The PDK used here is IHP SG13G2 with a modified .lib file: the timing, capacitance and power values were changed, while the .lef, .gds and wire RC files are unchanged. All results below are for the modified .lib, and differ from what the original PDK gives.

File: src/rtl/fifo_credit_pkg.sv
// Shared types and constants for the credit-based transmit FIFO front end.
package fifo_credit_pkg;

    // Top-level control state: waiting for the initial credit load, or running.
    typedef enum logic {
        INIT = 1'b0,
        RUN  = 1'b1
    } state_e;

    // Entries in the input skid buffer.
    localparam int SKID_DEPTH = 2;

    // Width needed to hold every credit count from 0 up to max_credits inclusive.
    function automatic int credit_width(input int max_credits);
        return $clog2(max_credits) + 1;
    endfunction

endpackage

File: src/rtl/fifo_credit_skid.sv
// Two-entry FIFO-ordered skid buffer; entry0 is always the head.
module fifo_credit_skid
    import fifo_credit_pkg::*;
#(
    parameter int DATA_WIDTH = 32
) (
    input  logic                  clk,
    input  logic                  rst_n,
    input  logic                  push,
    input  logic [DATA_WIDTH-1:0] push_data,
    input  logic                  pop,
    output logic [DATA_WIDTH-1:0] head,
    output logic                  full,
    output logic                  empty
);

    logic [DATA_WIDTH-1:0] entry0_q;
    logic [DATA_WIDTH-1:0] entry1_q;
    logic [1:0]            cnt_q;
    logic                  push_ok;
    logic                  pop_ok;

    // A push into a full buffer is only legal when the head leaves the same edge.
    assign push_ok = push && (!full || pop);
    assign pop_ok  = pop && !empty;

    // Shift-style storage: pops move entry1 forward, pushes land at the tail.
    always_ff @(posedge clk or negedge rst_n) begin
        if (!rst_n) begin
            entry0_q <= '0;
            entry1_q <= '0;
            cnt_q    <= 2'd0;
        end else begin
            unique case ({push_ok, pop_ok})
                2'b10: begin
                    if (cnt_q == 2'd0) entry0_q <= push_data;
                    else               entry1_q <= push_data;
                    cnt_q <= cnt_q + 2'd1;
                end
                2'b01: begin
                    entry0_q <= entry1_q;
                    cnt_q    <= cnt_q - 2'd1;
                end
                2'b11: begin
                    if (cnt_q == 2'(SKID_DEPTH)) begin
                        entry0_q <= entry1_q;
                        entry1_q <= push_data;
                    end else begin
                        entry0_q <= push_data;
                    end
                end
                default: ;
            endcase
        end
    end

    assign head  = entry0_q;
    assign full  = (cnt_q == 2'(SKID_DEPTH));
    assign empty = (cnt_q == 2'd0);

endmodule

File: src/rtl/fifo_credit_tx.sv
// Credit-based transmitter: buffers source beats and launches them into a
// downstream FIFO only while credits are held.
module fifo_credit_tx
    import fifo_credit_pkg::*;
#(
    parameter int  DATA_WIDTH  = 32,
    parameter int  MAX_CREDITS = 8,
    localparam int CNT_W       = credit_width(MAX_CREDITS)
) (
    input  logic                  clk,
    input  logic                  rst_n,
    input  logic                  in_valid,
    output logic                  in_ready,
    input  logic [DATA_WIDTH-1:0] in_data,
    output logic                  tx_valid,
    output logic [DATA_WIDTH-1:0] tx_data,
    input  logic                  crd_ret,
    input  logic                  crd_init_valid,
    input  logic [CNT_W-1:0]      crd_init_val,
    output logic [CNT_W-1:0]      credits,
    output logic                  crd_err
);

    localparam logic [CNT_W-1:0] MaxCnt = CNT_W'(MAX_CREDITS);

    state_e                state_q, state_d;
    logic [CNT_W-1:0]      credits_q, credits_d;
    logic                  err_q, err_d;
    logic                  in_ready_q, in_ready_d;
    logic                  tx_valid_q, tx_valid_d;
    logic [DATA_WIDTH-1:0] tx_data_q, tx_data_d;

    logic                  accept;
    logic                  launch;
    logic                  full_next;
    logic [DATA_WIDTH-1:0] skid_head;
    logic                  skid_full;
    logic                  skid_empty;

    assign accept = in_valid && in_ready_q;
    assign launch = (state_q == RUN) && !skid_empty && (credits_q != '0);

    // Fullness after this edge, so in_ready can be registered without a stall bubble.
    assign full_next = skid_full ? (!launch || accept) : (!skid_empty && accept && !launch);

    fifo_credit_skid #(
        .DATA_WIDTH (DATA_WIDTH)
    ) u_skid (
        .clk       (clk),
        .rst_n     (rst_n),
        .push      (accept),
        .push_data (in_data),
        .pop       (launch),
        .head      (skid_head),
        .full      (skid_full),
        .empty     (skid_empty)
    );

    // Next state, credit accounting, sticky protocol errors and launch outputs.
    always_comb begin
        state_d   = state_q;
        credits_d = credits_q;
        err_d     = err_q;
        unique case (state_q)
            INIT: begin
                if (crd_init_valid) begin
                    state_d = RUN;
                    if (crd_init_val > MaxCnt) begin
                        credits_d = MaxCnt;
                        err_d     = 1'b1;
                    end else begin
                        credits_d = crd_init_val;
                    end
                end
                // Returns before the initial load have nothing to refer to.
                if (crd_ret) err_d = 1'b1;
            end
            RUN: begin
                if (crd_init_valid) err_d = 1'b1;
                if (crd_ret && (credits_q == MaxCnt) && !launch) begin
                    err_d = 1'b1;
                end else begin
                    credits_d = credits_q - CNT_W'(launch) + CNT_W'(crd_ret);
                end
            end
            default: ;
        endcase
        in_ready_d = (state_d == RUN) && !full_next;
        tx_valid_d = launch;
        tx_data_d  = launch ? skid_head : tx_data_q;
    end

    // State and output registers, all cleared asynchronously.
    always_ff @(posedge clk or negedge rst_n) begin
        if (!rst_n) begin
            state_q    <= INIT;
            credits_q  <= '0;
            err_q      <= 1'b0;
            in_ready_q <= 1'b0;
            tx_valid_q <= 1'b0;
            tx_data_q  <= '0;
        end else begin
            state_q    <= state_d;
            credits_q  <= credits_d;
            err_q      <= err_d;
            in_ready_q <= in_ready_d;
            tx_valid_q <= tx_valid_d;
            tx_data_q  <= tx_data_d;
        end
    end

    assign in_ready = in_ready_q;
    assign tx_valid = tx_valid_q;
    assign tx_data  = tx_data_q;
    assign credits  = credits_q;
    assign crd_err  = err_q;

endmodule
File: config.mk
export PLATFORM = ihp-sg13g2
export DESIGN_NAME = fifo_credit_tx
export DESIGN_NICKNAME = d
export VERILOG_FILES = /design/src/rtl/fifo_credit_pkg.sv /design/src/rtl/fifo_credit_skid.sv /design/src/rtl/fifo_credit_tx.sv
export SDC_FILE = /design/constraint.sdc
export NUM_CORES = 1
export LEC_CHECK = 0
export BUFFER_PORTS_ARGS = -buffer_cell sg13g2_buf_4
export CAP_MARGIN = 30
export CORE_AREA = 35 35 156 159
export CTS_BUF_LIST = sg13g2_buf_2 sg13g2_buf_4 sg13g2_buf_8
export CTS_CLUSTER_SIZE = 8
export DETAILED_ROUTE_END_ITERATION = 8
export DIE_AREA = 0 0 191 194
export LIB_FILES = /design/modified/sg13g2_stdcell_typ_1p20V_25C.lib
export MAX_ROUTING_LAYER = Metal4
export PLACE_DENSITY = 0.92
export SYNTH_ARGS = -nofsm -noshare
export SYNTH_HDL_FRONTEND = slang
export SYNTH_SLANG_ARGS = --single-unit
File: constraint.sdc
create_clock -name clk -period 2.5 [get_ports clk]
set_input_delay 0.25 -clock clk [delete_from_list [all_inputs] [get_ports clk]]
set_output_delay 0.25 -clock clk [all_outputs]
set_load 0.03 [all_outputs]
File: ihp-sg13g2_excerpts/config.mk
# From ihp-sg13g2/config.mk (excerpt)
# A value set with ?= is a default, which the design's own settings replace.
export DONT_USE_CELLS += \
sg13g2_lgcp_1 \
sg13g2_sighold \
sg13g2_slgcp_1 \
sg13g2_dfrbp_2
export CORE_MARGIN ?= 17.5
export PLACE_DENSITY ?= 0.65
export MIN_ROUTING_LAYER    ?= Metal2
export MAX_ROUTING_LAYER    ?= Metal5
File: ihp-sg13g2_excerpts/tech.lef
# From ihp-sg13g2/lef/sg13g2_tech.lef (excerpt)
LAYER Metal1
  TYPE ROUTING ;
  DIRECTION HORIZONTAL ;
  PITCH 0.42 ;
  WIDTH 0.16 ;
END Metal1
LAYER Metal2
  TYPE ROUTING ;
  DIRECTION VERTICAL ;
  PITCH 0.48 ;
  WIDTH 0.20 ;
END Metal2
LAYER Metal3
  TYPE ROUTING ;
  DIRECTION HORIZONTAL ;
  PITCH 0.42 ;
  WIDTH 0.20 ;
END Metal3
LAYER Metal4
  TYPE ROUTING ;
  DIRECTION VERTICAL ;
  PITCH 0.48 ;
  WIDTH 0.20 ;
END Metal4
LAYER Metal5
  TYPE ROUTING ;
  DIRECTION HORIZONTAL ;
  PITCH 0.42 ;
  WIDTH 0.20 ;
END Metal5
# From ihp-sg13g2/lef/sg13g2_stdcell.lef (excerpt)
SITE CoreSite
  CLASS CORE ;
  SIZE 0.48 BY 3.78 ;
END CoreSite
File: ihp-sg13g2_excerpts/setRC.tcl
# From ihp-sg13g2/setRC.tcl (excerpt)
# kohm/um and pF/um, for estimates until the routed wires are extracted.
set_layer_rc -layer Metal2 -resistance 2.53519E-03 -capacitance 1.69121E-04
set_layer_rc -layer Metal3 -resistance 1.54329E-03 -capacitance 1.82832E-04
set_layer_rc -layer Metal4 -resistance 6.31424E-04 -capacitance 1.66454E-04
set_layer_rc -layer Metal5 -resistance 6.84051E-04 -capacitance 8.57431E-05
set_wire_rc -signal -resistance 2.07259E-03 -capacitance 1.73072E-04
set_wire_rc -clock -resistance 2.48603E-03 -capacitance 1.44812E-04
File: ihp-sg13g2_excerpts/modified/cells.lib
/* modified .lib: these are not the original PDK's values */
/* Excerpt of the modified library that the flow read. Cells: for some kinds of gate, the type with
   the most instances after synthesis of the first run. Some cells of the worst setup path after
   synthesis of the first run are included. Some of that path's arcs have their delay table, with
   only the index points near the path's slews and loads. Where several tables fit an arc's edges,
   the slowest sets its delay; tables that set no delay on this path are left out. The other tables
   are samples, cut to their first index points. Everything else is left out. */
/* /design/modified/sg13g2_stdcell_typ_1p20V_25C.lib (modified) */
library (sg13g2_stdcell_typ_1p20V_25C) {
  delay_model : table_lookup;
  capacitive_load_unit (1,pf);
  leakage_power_unit : "1pW";
  time_unit : "1ns";
  voltage_unit : "1V";
  nom_voltage : 1.2;
  power_lut_template (POWER_7x7ds1) {
    variable_1 : input_transition_time;
    variable_2 : total_output_net_capacitance;
  }
  lu_table_template (TIMING_DELAY_7x7ds1) {
    variable_1 : input_net_transition;
    variable_2 : total_output_net_capacitance;
  }
  power_lut_template (passive_POWER_7x1ds1) {
    variable_1 : input_transition_time;
  }
  cell (sg13g2_a21oi_1) {
    area : 9.072;
    cell_leakage_power : 231.244;
    pin (Y) {
      direction : "output";
      function : "!((A1*A2)+B1)";
      max_capacitance : 0.3;
    }
    pin (A1) {
      direction : "input";
      capacitance : 0.00280295;
    }
    pin (A2) {
      direction : "input";
      capacitance : 0.00283603;
    }
    pin (B1) {
      direction : "input";
      capacitance : 0.00267681;
    }
  }
  cell (sg13g2_a21oi_2) {
    area : 14.5152;
    pin (Y) {
      direction : "output";
      function : "!((A1*A2)+B1)";
      max_capacitance : 0.6;
      timing () {
        related_pin : "A1";
        timing_sense : negative_unate;
        timing_type : combinational;
        cell_rise (TIMING_DELAY_7x7ds1) {
          index_1 ("0.0186, 0.0966");
          index_2 ("0.001, 0.0468");
          values ( \
            "0.0422623, 0.176735", \
            "0.0666249, 0.208784" \
          );
        }
      }
    }
    pin (A1) {
      direction : "input";
      capacitance : 0.00540613;
    }
    pin (A2) {
      direction : "input";
      capacitance : 0.00565466;
    }
    pin (B1) {
      direction : "input";
      capacitance : 0.0052453;
    }
  }
  cell (sg13g2_and2_1) {
    area : 9.072;
    cell_leakage_power : 298.614;
    pin (X) {
      direction : "output";
      function : "(A*B)";
      max_capacitance : 0.3;
    }
    pin (A) {
      direction : "input";
      capacitance : 0.00269511;
    }
    pin (B) {
      direction : "input";
      capacitance : 0.00268829;
    }
  }
  cell (sg13g2_and2_2) {
    area : 10.8864;
    pin (X) {
      direction : "output";
      function : "(A*B)";
      max_capacitance : 0.6;
      timing () {
        related_pin : "B";
        timing_sense : positive_unate;
        timing_type : combinational;
        cell_fall (TIMING_DELAY_7x7ds1) {
          index_1 ("0.0186, 0.0966, 0.174");
          index_2 ("0.001, 0.0468");
          values ( \
            "0.0573627, 0.107162", \
            "0.0878924, 0.13836", \
            "0.109516, 0.161548" \
          );
        }
      }
    }
    pin (A) {
      direction : "input";
      capacitance : 0.00269096;
    }
    pin (B) {
      direction : "input";
      capacitance : 0.00270641;
    }
  }
  cell (sg13g2_buf_1) {
    area : 7.2576;
    cell_leakage_power : 153.341;
    pin (X) {
      direction : "output";
      function : "A";
      max_capacitance : 0.3;
    }
    pin (A) {
      direction : "input";
      capacitance : 0.00174281;
    }
  }
  cell (sg13g2_buf_8) {
    area : 23.5872;
    pin (X) {
      direction : "output";
      function : "A";
      max_capacitance : 2.4;
      timing () {
        related_pin : "A";
        timing_sense : positive_unate;
        timing_type : combinational;
        cell_fall (TIMING_DELAY_7x7ds1) {
          index_1 ("0.0966, 0.174");
          index_2 ("0.001, 0.1872");
          values ( \
            "0.0841663, 0.140239", \
            "0.104947, 0.162837" \
          );
        }
      }
    }
    pin (A) {
      direction : "input";
      capacitance : 0.00659565;
    }
  }
  cell (sg13g2_dfrbpq_1) {
    area : 48.9888;
    cell_leakage_power : 980.191;
    pin (Q) {
      direction : "output";
      function : "IQ";
      max_capacitance : 0.3;
      timing () {
        related_pin : "CLK";
        timing_sense : non_unate;
        timing_type : rising_edge;
        cell_fall (TIMING_DELAY_7x7ds1) {
          index_1 ("0.0186, 0.0966, 0.174");
          index_2 ("0.0234, 0.039");
          values ( \
            "0.192389, 0.224233", \
            "0.227105, 0.259075", \
            "0.250338, 0.282273" \
          );
        }
      }
    }
    pin (CLK) {
      direction : "input";
      capacitance : 0.0026312;
      internal_power () {
        rise_power (passive_POWER_7x1ds1) {
          index_1 ("0.0186, 0.0966");
          values ( \
            "0.0145818, 0.0140719" \
          );
        }
      }
    }
    pin (D) {
      direction : "input";
      capacitance : 0.00134864;
    }
    pin (RESET_B) {
      direction : "input";
      capacitance : 0.00483233;
    }
    ff (IQ,IQN) {
      clear : "RESET_B'";
      clocked_on : "CLK";
      next_state : "D";
    }
  }
  cell (sg13g2_inv_1) {
    area : 5.4432;
    cell_leakage_power : 172.629;
    pin (Y) {
      direction : "output";
      function : "!(A)";
      max_capacitance : 0.3;
      timing () {
        related_pin : "A";
        timing_sense : negative_unate;
        timing_type : combinational;
        cell_rise (TIMING_DELAY_7x7ds1) {
          index_1 ("0.0186, 0.0966");
          index_2 ("0.001, 0.0234, 0.039");
          values ( \
            "0.0197421, 0.081501, 0.123012", \
            "0.0382401, 0.122284, 0.165448" \
          );
        }
      }
    }
    pin (A) {
      direction : "input";
      capacitance : 0.00226529;
    }
  }
  cell (sg13g2_mux2_1) {
    area : 18.144;
    cell_leakage_power : 517.312;
    pin (X) {
      direction : "output";
      function : "(!S*A0)+(S*A1)";
      max_capacitance : 0.3;
      timing () {
        related_pin : "S";
        timing_sense : negative_unate;
        timing_type : combinational;
        when : "(A0 * !A1)";
        cell_fall (TIMING_DELAY_7x7ds1) {
          index_1 ("0.0186, 0.0966, 0.174");
          index_2 ("0.001, 0.0234");
          values ( \
            "0.098411, 0.145326", \
            "0.122114, 0.168978", \
            "0.137219, 0.183999" \
          );
        }
      }
      internal_power () {
        related_pin : "S";
        rise_power (POWER_7x7ds1) {
          index_1 ("0.0186, 0.0966, 0.174");
          index_2 ("0.001, 0.0234, 0.039");
          values ( \
            "0.0137059, 0.0142806, 0.0143222", \
            "0.013568, 0.0141136, 0.0142017", \
            "0.0135209, 0.0139595, 0.0140526" \
          );
        }
      }
    }
    pin (A0) {
      direction : "input";
      capacitance : 0.00230786;
    }
    pin (A1) {
      direction : "input";
      capacitance : 0.00239423;
    }
    pin (S) {
      direction : "input";
      capacitance : 0.00419176;
    }
  }
  cell (sg13g2_nand2_1) {
    area : 7.2576;
    cell_leakage_power : 157.616;
    pin (Y) {
      direction : "output";
      function : "!(A*B)";
      max_capacitance : 0.3;
    }
    pin (A) {
      direction : "input";
      capacitance : 0.00207787;
    }
    pin (B) {
      direction : "input";
      capacitance : 0.00214425;
    }
  }
  cell (sg13g2_nand2b_2) {
    area : 14.5152;
    pin (Y) {
      direction : "output";
      function : "!(!A_N*B)";
      max_capacitance : 0.6;
      timing () {
        related_pin : "A_N";
        timing_sense : positive_unate;
        timing_type : combinational;
        cell_fall (TIMING_DELAY_7x7ds1) {
          index_1 ("0.0186, 0.0966, 0.174");
          index_2 ("0.001, 0.0468, 0.078");
          values ( \
            "0.0749501, 0.167527, 0.226927", \
            "0.108924, 0.201702, 0.261178", \
            "0.1322, 0.226119, 0.285616" \
          );
        }
      }
    }
    pin (A_N) {
      direction : "input";
      capacitance : 0.00158377;
    }
    pin (B) {
      direction : "input";
      capacitance : 0.00404328;
    }
  }
  cell (sg13g2_nor2b_1) {
    area : 9.072;
    cell_leakage_power : 186.269;
    pin (Y) {
      direction : "output";
      function : "!(A+!B_N)";
      max_capacitance : 0.3;
      timing () {
        related_pin : "A";
        timing_sense : negative_unate;
        timing_type : combinational;
        cell_rise (TIMING_DELAY_7x7ds1) {
          index_1 ("0.0186, 0.0966");
          index_2 ("0.001, 0.0234, 0.039");
          values ( \
            "0.035322, 0.168088, 0.258256", \
            "0.0582541, 0.20336, 0.293643" \
          );
        }
      }
    }
    pin (A) {
      direction : "input";
      capacitance : 0.00239725;
    }
    pin (B_N) {
      direction : "input";
      capacitance : 0.00185806;
    }
  }
  cell (sg13g2_o21ai_1) {
    area : 9.072;
    cell_leakage_power : 368.522;
    pin (Y) {
      direction : "output";
      function : "!((A1+A2)*B1)";
      max_capacitance : 0.3;
      timing () {
        related_pin : "A1";
        timing_sense : negative_unate;
        timing_type : combinational;
        cell_rise (TIMING_DELAY_7x7ds1) {
          index_1 ("0.0186, 0.0966, 0.174");
          index_2 ("0.001, 0.0234");
          values ( \
            "0.0387681, 0.129704", \
            "0.055302, 0.148499", \
            "0.0660527, 0.164584" \
          );
        }
      }
      internal_power () {
        related_pin : "B1";
        rise_power (POWER_7x7ds1) {
          index_1 ("0.0186, 0.0966, 0.174");
          index_2 ("0.001, 0.0234");
          values ( \
            "0.00188149, 0.00245205", \
            "0.0017111, 0.00218983", \
            "0.00187584, 0.00202912" \
          );
        }
      }
    }
    pin (A1) {
      direction : "input";
      capacitance : 0.00306811;
    }
    pin (A2) {
      direction : "input";
      capacitance : 0.00303995;
    }
    pin (B1) {
      direction : "input";
      capacitance : 0.00292076;
    }
  }
  cell (sg13g2_or2_1) {
    area : 9.072;
    cell_leakage_power : 166.598;
    pin (X) {
      direction : "output";
      function : "(A+B)";
      max_capacitance : 0.3;
    }
    pin (A) {
      direction : "input";
      capacitance : 0.00185156;
    }
    pin (B) {
      direction : "input";
      capacitance : 0.00172284;
    }
  }
  cell (sg13g2_or4_1) {
    area : 14.5152;
    pin (X) {
      direction : "output";
      function : "(A+B+C+D)";
      max_capacitance : 0.3;
      timing () {
        related_pin : "B";
        timing_sense : positive_unate;
        timing_type : combinational;
        cell_fall (TIMING_DELAY_7x7ds1) {
          index_1 ("0.0186, 0.0966");
          index_2 ("0.001, 0.0234");
          values ( \
            "0.184951, 0.273623", \
            "0.212008, 0.30084" \
          );
        }
      }
    }
    pin (A) {
      direction : "input";
      capacitance : 0.00194089;
    }
    pin (B) {
      direction : "input";
      capacitance : 0.00187286;
    }
    pin (C) {
      direction : "input";
      capacitance : 0.00184829;
    }
    pin (D) {
      direction : "input";
      capacitance : 0.00178672;
    }
  }
  cell (sg13g2_xnor2_1) {
    area : 14.5152;
    cell_leakage_power : 334.999;
    pin (Y) {
      direction : "output";
      function : "!(A^B)";
      max_capacitance : 0.3;
      timing () {
        related_pin : "A";
        timing_sense : non_unate;
        timing_type : combinational;
        cell_rise (TIMING_DELAY_7x7ds1) {
          index_1 ("0.0186, 0.0966");
          index_2 ("0.001, 0.0234, 0.039");
          values ( \
            "0.0500444, 0.171502, 0.254239", \
            "0.0753828, 0.201096, 0.284169" \
          );
        }
      }
    }
    pin (A) {
      direction : "input";
      capacitance : 0.00483474;
    }
    pin (B) {
      direction : "input";
      capacitance : 0.00437595;
    }
  }
}
The following results are with the modified .lib, not the original.
; Cells and area after synthesis of the first run, for the excerpt's cell types
[synth_cell_usage]
columns = lib_cell, n, area_um2
row1 = dfrbpq_1, 106, 5192.8
row2 = mux2_1, 62, 1124.9
row3 = o21ai_1, 41, 372.0
row4 = a21oi_1, 32, 290.3
row5 = nand2_1, 32, 232.2
row6 = nor2b_1, 29, 263.1
row7 = inv_1, 14, 76.2
row8 = buf_1, 11, 79.8
row9 = buf_8, 5, 117.9
row10 = and2_1, 5, 45.4
row11 = or2_1, 4, 36.3
row12 = xnor2_1, 3, 43.5
row13 = a21oi_2, 2, 29.0
row14 = or4_1, 2, 29.0
row15 = nand2b_2, 1, 14.5
row16 = and2_2, 1, 10.9
row17 = other types (14), 57, 620.0
row18 = all cells, 407, 8578.0

; Slew, load and delay along the worst setup path after synthesis of the first run
; No wires, ideal clock.
[synth_path_start]
path_kind = register -> register
launch_clock_arrival_ns = 0.0000
[synth_path_arcs]
columns = lib_cell, pins, edges, input_slew_ns, output_load_pF, arc_delay_ns
row1 = dfrbpq_1, CLK -> Q, rise -> fall, 0.0000, 0.0365, 0.2108
row2 = buf_8, A -> X, fall -> fall, 0.1082, 0.0185, 0.0926
row3 = or4_1, B -> X, fall -> fall, 0.0216, 0.0075, 0.2119
row4 = and2_2, B -> X, fall -> fall, 0.0578, 0.0084, 0.0808
row5 = nand2b_2, A_N -> Y, fall -> fall, 0.0231, 0.0076, 0.0902
row6 = a21oi_2, A1 -> Y, fall -> rise, 0.0344, 0.0286, 0.1291
row7 = buf_8, A -> X, rise -> rise, 0.1461, 0.0423, 0.1059
row8 = mux2_1, S -> X, rise -> fall, 0.0334, 0.0014, 0.1036
[synth_path_end]
t_arrival_ns = 1.0249
t_required_ns = 2.3911
setup_slack_ns = 1.3662

The following results are with the modified .lib, not the original.
==> results of run 1 <==
==> registers in the layout, summed over array words and instances, names as in the netlist <==
register         count
tx_data             32
u_skid.entry1_q     32
u_skid.head         32
credits              4
u_skid.cnt_q         2
crd_err              1
in_ready             1
state_q              1
tx_valid             1
==> routing by layer <==
layer / vias to the layer above / wire length (um) / GRT usage (%)
Metal1: 1742 / - / -
Metal2: 1544 / 8180 / 14.3
Metal3: 86 / 7290 / 9.65
Metal4: 0 / 425 / 0.132
Metal5: - / 0 / -
==> metrics by stage <==
| step | hold WS (ns) | cells | util [%] | power, mW | area [um^2] |
|---|---|---|---|---|---|
| final | 0.139 | 530 | 69.9 | 8.92 | 10200 |
| after global routing | 0.120 | 530 | 69.9 | 9.29 | 10200 |
| after CTS | 0.126 | 530 | 69.9 | 8.98 | 10200 |
| after detailed placement | 0.231 | 507 | 66.6 | 7.64 | 9740 |
| after global placement | 0.228 | 507 | 66.6 | 7.53 | 9740 |
| after floorplan | 0.220 | 407 | - | 6.78 | 8580 |
==> final cells by class <==
cell class                 count  area [um^2]  area share, %
sequential                   106         5190           50.8
multi-input combinational    257         2960           28.9
timing repair buffer         130         1520           14.8
clock buffer                  23          479           4.69
inverter                      14         76.2          0.745
==> logic make-up after synthesis <==
family	share of synthesized area (%)
XOR/XNOR	0.508
buffers and inverters	4.99
AO/OA/AOI/OAI	10.4
AND/OR/NAND/NOR	10.0
multiplexers	13.6
flip-flops	60.5
==> power by group through the flow <==
stage	combinational [mW]	sequential, mW	clock [mW]
floorplan	1.82	4.96	0
global placement	2.75	4.78	0
detailed placement	2.83	4.81	0
CTS	2.84	4.79	1.34
global route	3.05	4.84	1.40
finish	2.82	4.78	1.32
==> critical path: cells and delay by family, from the launching register on <==
family | cells | cell delay [ns]
AO/OA/AOI/OAI | 3 | 0.53
flip-flops | 1 | 0.16
AND/OR/NAND/NOR | 2 | 0.17
buffers and inverters | 4 | 0.57
==> synth_stat cells, drive strengths merged (6+ instances only) <==
cell	n
nand3	6
nor2b	29
and2	6
mux2	64
o21ai	41
a21oi	34
nand2	32
dfrbpq	106
nor2	7
buf	30
a22oi	13
inv	14
==> worst paths after layout <==
kind / to / slack, ns / cells after the start
worst max register to register: u_skid.head[7]$_DFFE_PN0P_ / 0.98 / 9
worst min-delay path: u_skid.head[21]$_DFFE_PN0P_ / 0.14 / 3
worst min register to register: u_skid.head[0]$_DFFE_PN0P_ / 0.23 / 2
max in group asynchronous: u_skid.head[4]$_DFFE_PN0P_ / 1.61 / 5
min in group asynchronous: tx_data[18]$_DFFE_PN0P_ / 0.17 / 1
worst max-delay path: u_skid.head[7]$_DFFE_PN0P_ / 0.98 / 9
==> impl_metrics.toml, run 1 <==
[logic_synthesis]
yosysTopAreaCell = "dfrbpq_1"
syn_area_per_cell_um2 = 21.1
synthTopCellsByArea = "dfrbpq_1, mux2_1, o21ai_1"
synthFlopType = "dfrbpq_1"
yosys_register_bits = 106
ys_seq_area_share_pct = 60.5
synth_nets = 448
yosys.area.top_type_share_pct = 60.5
ys_warn_count = 1
yosys.cell_types.count = 30
syn-cell-area_um2 = 8580
synthCells = 407

[timing]
period_share_pct = 60.7
fmax_ghz = 0.659
tightestPinTransition_ns = 0.441
grt_setup_unrepaired = "no"
fin_crit_ns = 1.52
slew_headroom_pct = 82.4
setup_viol = 0
finalHoldViolCount = 0
fin_worst_skew_ns = 0.00328
drv_slew = 0
fin_tns_setup_ns = 0
drv_fanout = 1
layout_setup_ws_ns = 0.983

[worst_setup_path]
slowest_delay_ns = 0.41
cp.arrival_ns = 1.66
worstPathMaxFanout = 8
crit_required_ns = 2.64
rr_startpoint = "credits[1]$_DFFE_PN0P_"
crit_chain = "buf_1, nor3_1, a221oi_1, buf_1, buf_1, buf_1, nor2b_1, a21oi_1, o21ai_1"
slowest_stage = "a221oi_1"
startpoint = "credits[1]$_DFFE_PN0P_"
crit_top_cell = "buf_1"
path_class = "reg2reg"
cp-end-kind = "flip-flop"
crit_path_start_kind = "flip-flop"

[clocking]
cts_inserted_buffers = 17
cts_setup_buffers = 0
h-tree-depth = 4
insertion_delay_ns = 0.25
clock_path_buffers = 2
path_clk_slew_ns = 0.03
ctsHoldBuffers = 0
clock_sinks = 106
postCtsResizedCells = 0
cts_tree = "done"
root_buffer = "buf_4"

[placement]
dpl_worst_slack_ns = 1.06
port-buffer-count = 79
gp_congestion = 0.679
dp_hpwl_mm = 12.9

[floorplan]
dieArea_um2 = 37100
core-area_um2 = 14600
num_rows = 32
fp.dieW_um = 191
io_pins = 80
die_h_um = 194
start_util_pct = 58.6
taps = 0

[pwr]
p_clk_share_pct = 14.8
powerDensity_nw_per_um2 = 873
power_leakage_nw = 791
power_frac_comb_pct = 31.6
ir_drop_mv = 8.80
switchingPower_mw = 1.76
switching_share_pct = 19.8
seq_power_share_pct = 53.6
internal-power_mw = 7.16

[final_layout]
nets = 567
layout_commonest_cell = "dfrbpq_1"
layout-drive-gt1-share_pct = 20.8
layout_common_cells = "dfrbpq_1, buf_4, mux2_1"
insertedDiodeCount = 0
area_growth_pct = 19.2
fill_cells = 618

[grt]
grt_pass1_vias = 3619
grt_pass1_wl_mm = 24.8
overflow = 0
antenna_found_initial = 0
gr-usage-all-layers_pct = 8.16
grt_start_max_net_pins = 17

[drt]
via_per_inst = 6.36
vias = 3372
drtIter0Drc = 230
first_pass_iters = 4
detail_route.drc_violations = 0
ant_nets = 0
wirelength_mm = 15.9
wire_per_inst_um = 30.0

[min_path]
hold_class = "in2reg"
hp-start = "in_data[21]"

[run_status]
status = "finished with violations"
violations = "max-fanout violations"

[run]
maxCapViolCount = 0
(Power assumes the default switching activity.)
==> inputs of run 2 (changes only) <==
Settings changed: CORE_AREA 35 35 156 159 to 35 35 159 162, DIE_AREA 0 0 191 194 to 0 0 194 197, PLACE_DENSITY 0.92 to 0.89.
Clock period 2.5 ns to 1.6 ns, I/O delays scaled along.
The following results are with the modified .lib, not the original.
==> impl_metrics.toml, run 2 (synthesis results as in run 1) <==
[clocking]
h-tree-depth = 4
root_buffer = "buf_4"
cts_tree = "done"
clock_path_buffers = 2
insertion_delay_ns = 0.26
ctsHoldBuffers = 0
postCtsResizedCells = 0
clock_sinks = 106
cts_inserted_buffers = 17
cts_setup_buffers = 0
path_clk_slew_ns = 0.03

[run_status]
status = "finished with violations"
violations = "max-fanout violations"

[timing]
fmax_ghz = 0.772
fin_crit_ns = 1.30
drv_fanout = 1
tightestPinTransition_ns = 0.345
fin_tns_setup_ns = 0
slew_headroom_pct = 86.2
setup_viol = 0
drv_slew = 0
fin_worst_skew_ns = 0.00826
finalHoldViolCount = 0
grt_setup_unrepaired = "no"
layout_setup_ws_ns = 0.304
period_share_pct = 81.0

[grt]
grt_pass1_wl_mm = 24.6
grt_pass1_vias = 3588
gr-usage-all-layers_pct = 7.78
grt_start_max_net_pins = 17
overflow = 0
antenna_found_initial = 0

[placement]
port-buffer-count = 79
dp_hpwl_mm = 13.0
dpl_worst_slack_ns = 0.322
gp_congestion = 0.664

[floorplan]
taps = 0
dieArea_um2 = 38200
fp.dieW_um = 194
die_h_um = 197
num_rows = 32
start_util_pct = 57.3
io_pins = 80
core-area_um2 = 15000

[drt]
drtIter0Drc = 223
vias = 3427
detail_route.drc_violations = 0
via_per_inst = 6.38
ant_nets = 0
wirelength_mm = 16.2
first_pass_iters = 4
wire_per_inst_um = 30.1

[final_layout]
insertedDiodeCount = 0
multiInputGateArea_um2 = 2960
seqCellArea_um2 = 5190
layout_commonest_cell = "dfrbpq_1"
nets = 574
layout-drive-gt1-share_pct = 20.7
area_growth_pct = 19.8
fill_cells = 664
layout_common_cells = "dfrbpq_1, buf_4, mux2_1"

[min_path]
hold_class = "in2reg"

[pwr]
ir_drop_mv = 9.92
power_leakage_nw = 824
total_power_mw = 14.0
powerDensity_nw_per_um2 = 1360

[worst_setup_path]
cp-end-kind = "flip-flop"
crit_required_ns = 1.74
crit_path_start_kind = "flip-flop"
cp.arrival_ns = 1.43
worstPathMaxFanout = 8
path_class = "reg2reg"

[run]
maxCapViolCount = 0
-- run 2: cell count changes in the layout (fill, tap and decap cells not counted) --
cell,before,now
buf_2,0,1
buf_1,51,57
-- run 2: layout make-up --
class,count,area share [%]
clock buffers,23,4.66
inverters,14,0.742
multi-input cells,257,28.8
flip-flops and latches,106,50.5
repair buffers,137,15.3
-- run 2: worst max-delay path, stage by stage (launching register included) --
cell and delay [ns]:
dfrbpq_1 0.15, buf_1 0.10, nor3_1 0.28, a221oi_1 0.22, buf_1 0.14, buf_1 0.12, nor2b_1 0.07, a21oi_1 0.04
o21ai_1 0.06
-- run 2: through the flow --
stage / utilization, % / area, um^2 / cells / hold WS, ns
CTS: 68.6 / 10300 / 537 / 0.0293
finish: 68.6 / 10300 / 537 / 0.0434
detailed placement: 65.4 / 9800 / 514 / 0.231
global placement: 65.4 / 9800 / 514 / 0.227
floorplan: - / 8580 / 407 / 0.220
global route: 68.6 / 10300 / 537 / 0.0193
-- run 2: final timing paths --
check	slack, ns	depth (start not counted)	to	startpoint
worst max-delay path	0.30	8	u_skid.head[27]$_DFFE_PN0P_	credits[1]$_DFFE_PN0P_
worst min-delay path	0.04	3	u_skid.head[3]$_DFFE_PN0P_	in_data[3]
worst max register to register	0.30	8	u_skid.head[27]$_DFFE_PN0P_	credits[1]$_DFFE_PN0P_
worst min register to register	0.23	2	u_skid.head[28]$_DFFE_PN0P_	u_skid.head[28]$_DFFE_PN0P_
max in group asynchronous	0.97	4	tx_data[31]$_DFFE_PN0P_	rst_n
min in group asynchronous	0.09	1	u_skid.entry1_q[3]$_DFFE_PN0P_	rst_n
-- run 2: metal layers --
| layer | up-vias | part of all wire, % | routed length (um) | GRT usage, % |
|---|---|---|---|---|
| Metal5 | - | 0 | 0 | - |
| Metal3 | 75 | 45 | 7360 | 9.26 |
| Metal2 | 1592 | 52 | 8470 | 13.7 |
| Metal1 | 1760 | - | - | - |
| Metal4 | 0 | 2.1 | 347 | 0 |
-- run 2: where the power goes --
part	total (mW)	internal (mW)	switching, mW
sequential	7.46	7.08	0.382
combinational	4.44	2.63	1.81
clock	2.08	1.51	0.569
total	14.0	11.2	2.76
==> inputs of run 3 (changes only) <==
Settings changed: ABC_AREA set to 1, CORE_AREA 35 35 159 162 to 35 35 158 161, DIE_AREA 0 0 194 197 to 0 0 193 196.
Clock period 1.6 ns to 1.3 ns, I/O delays scaled along.
The following results are with the modified .lib, not the original.
==> impl_metrics.toml, run 3 <==
[worst_setup_path]
cp.arrival_ns = 1.33
crit_buf_inv = 3
crit_chain = "nor2_1, nand2_1, nand3_1, nor2_2, inv_2, buf_2, buf_1, nor2_1, o21ai_1"
crit_required_ns = 1.44
cp-end-kind = "flip-flop"
path_class = "reg2reg"
crit_path_start_kind = "flip-flop"
slowest_delay_ns = 0.23
crit_top_cell = "nor2_1"
slowest_stage = "dfrbpq_1"
critPathTopFamily = "simple AND/OR/NAND/NOR gates"
worstPathMaxFanout = 8

[drt]
via_per_inst = 6.11
ant_nets = 0
drtIter0Drc = 170
detail_route.drc_violations = 0
wirelength_mm = 16.3
wire_per_inst_um = 28.4
vias = 3521
first_pass_iters = 4

[final_layout]
layout_commonest_cell = "dfrbpq_1"
seqCellArea_um2 = 5190
layout_common_cells = "dfrbpq_1, buf_4, nand2_1"
layout-drive-gt1-share_pct = 20.0
area_growth_pct = 22.1
fill_cells = 639
insertedDiodeCount = 0
multiInputGateArea_um2 = 2800
final_area_um2 = 10300
stdcell_count = 576
nets = 613

[pwr]
ir_drop_mv = 20.2
seq_power_share_pct = 52.8
total_power_mw = 17.9
powerDensity_nw_per_um2 = 1740
p_clk_share_pct = 14.3
switchingPower_mw = 3.71
internal-power_mw = 14.1
power_frac_comb_pct = 32.9
power_leakage_nw = 823
switching_share_pct = 20.8

[timing]
finalHoldViolCount = 0
period_share_pct = 91.3
setup_viol = 0
tightestPinTransition_ns = 0.202
fin_worst_skew_ns = 0.00524
fin_tns_setup_ns = 0
slew_headroom_pct = 92.0
drv_fanout = 1
drv_slew = 0
fin_crit_ns = 1.19
fmax_ghz = 0.843

[placement]
place_area_um2 = 9770
gp_congestion = 0.646
dp_hpwl_mm = 13.4
port-buffer-count = 79
place_inst = 551

[floorplan]
start_util_pct = 56.6
die_h_um = 196
core-area_um2 = 14900
taps = 0
num_rows = 32
fp.dieW_um = 193
io_pins = 80
dieArea_um2 = 37800

[logic_synthesis]
yosys_register_bits = 106
yosys.cell_types.count = 21
synthTopCellsByArea = "dfrbpq_1, mux2_1, o21ai_1"
yosysMostFrequentCell = "dfrbpq_1"
synth_commonest_cells = "dfrbpq_1, nand2_1, o21ai_1, mux2_1, inv_1"
ys_warn_count = 1
ys_seq_area_share_pct = 61.7
syn_area_per_cell_um2 = 19.1
synthCells = 440
synthFlopType = "dfrbpq_1"
yosys.area.top_type_share_pct = 61.7
yosysTopAreaCell = "dfrbpq_1"
synth_nets = 481
syn-cell-area_um2 = 8410

[run_status]
status = "finished with violations"
violations = "max-fanout violations"

[clocking]
cts_tree = "done"
clock_path_buffers = 2
clock_sinks = 106
path_clk_slew_ns = 0.03
cts_inserted_buffers = 17
insertion_delay_ns = 0.25
h-tree-depth = 4
root_buffer = "buf_4"
ctsHoldBuffers = 0

[grt]
grt_start_max_net_pins = 17
gr-usage-all-layers_pct = 7.96
antenna_found_initial = 0
overflow = 0
grt_pass1_vias = 3638
grt_pass1_wl_mm = 24.9

[min_path]
hold_class = "in2reg"

[run]
maxCapViolCount = 0
run 3: cell type report:
cell class	instances	area share, %
multi-input combinational	271	27.3
inverter	41	2.21
clock buffer	23	4.66
timing repair buffer	135	15.3
sequential	106	50.6
run 3: path summary, 6_finish.rpt:
kind / start / endpoint / slack, ns / depth (start not counted)
max: credits[1]$_DFFE_PN0P_ / u_skid.head[10]$_DFFE_PN0P_ / 0.11 / 9
min: in_data[29] / u_skid.entry1_q[29]$_DFFE_PN0P_ / 0.03 / 2
max reg2reg: credits[1]$_DFFE_PN0P_ / u_skid.head[10]$_DFFE_PN0P_ / 0.11 / 9
min reg2reg: u_skid.head[11]$_DFFE_PN0P_ / u_skid.head[11]$_DFFE_PN0P_ / 0.24 / 2
max in group asynchronous: rst_n / u_skid.head[18]$_DFFE_PN0P_ / 0.78 / 4
min in group asynchronous: rst_n / u_skid.entry1_q[15]$_DFFE_PN0P_ / 0.21 / 2
run 3: per-layer routing:
| layer | GRT usage (%) | wire, um | up-vias |
|---|---|---|---|
| Metal1 | - | - | 1820 |
| Metal2 | 14.1 | 8740 | 1618 |
| Metal3 | 9.35 | 7200 | 83 |
| Metal4 | 0.102 | 413 | 0 |
| Metal5 | - | 0 | - |
run 3: worst reg2reg max path: stages, from the launching register on:
cell and delay [ns]:
dfrbpq_1 0.23, nor2_1 0.07, nand2_1 0.05, nand3_1 0.18, nor2_2 0.11, inv_2 0.08, buf_2 0.10, buf_1 0.11
nor2_1 0.09, o21ai_1 0.05
run 3: power groups by stage:
stage | registers (mW) | clock network (mW) | logic (mW)
after floorplan | 9.84 | 0 | 3.26
after global placement | 9.41 | 0 | 5.65
after detailed placement | 9.48 | 0 | 5.84
after CTS | 9.43 | 2.58 | 5.90
after global routing | 9.53 | 2.70 | 6.37
final | 9.43 | 2.55 | 5.88
run 3: cells by family after synthesis:
| logic type | share of synthesized area [%] |
|---|---|
| mux | 10.8 |
| xor+xnor | 1.04 |
| compound gates | 9.55 |
| simple gates | 11.9 |
| flops | 61.7 |
| buf+inv | 4.98 |
run 3: through the flow:
| step | hold slack (ns) | util [%] | setup WS, ns |
|---|---|---|---|
| after floorplan | 0.219 | - | 0.316 |
| after global placement | 0.234 | 65.7 | 0.148 |
| after detailed placement | 0.236 | 65.7 | 0.0764 |
| after CTS | 0.0245 | 69.0 | 0.0622 |
| after global routing | 0.00607 | 69.1 | -0.0154 |
| final | 0.0333 | 69.1 | 0.113 |
run 3: repair_timing:
item / 4_1_cts / 5_1_grt
setup buffers: 0 / 2
resized for setup: 0 / 2
endpoints found under the setup margin: 0 / 6
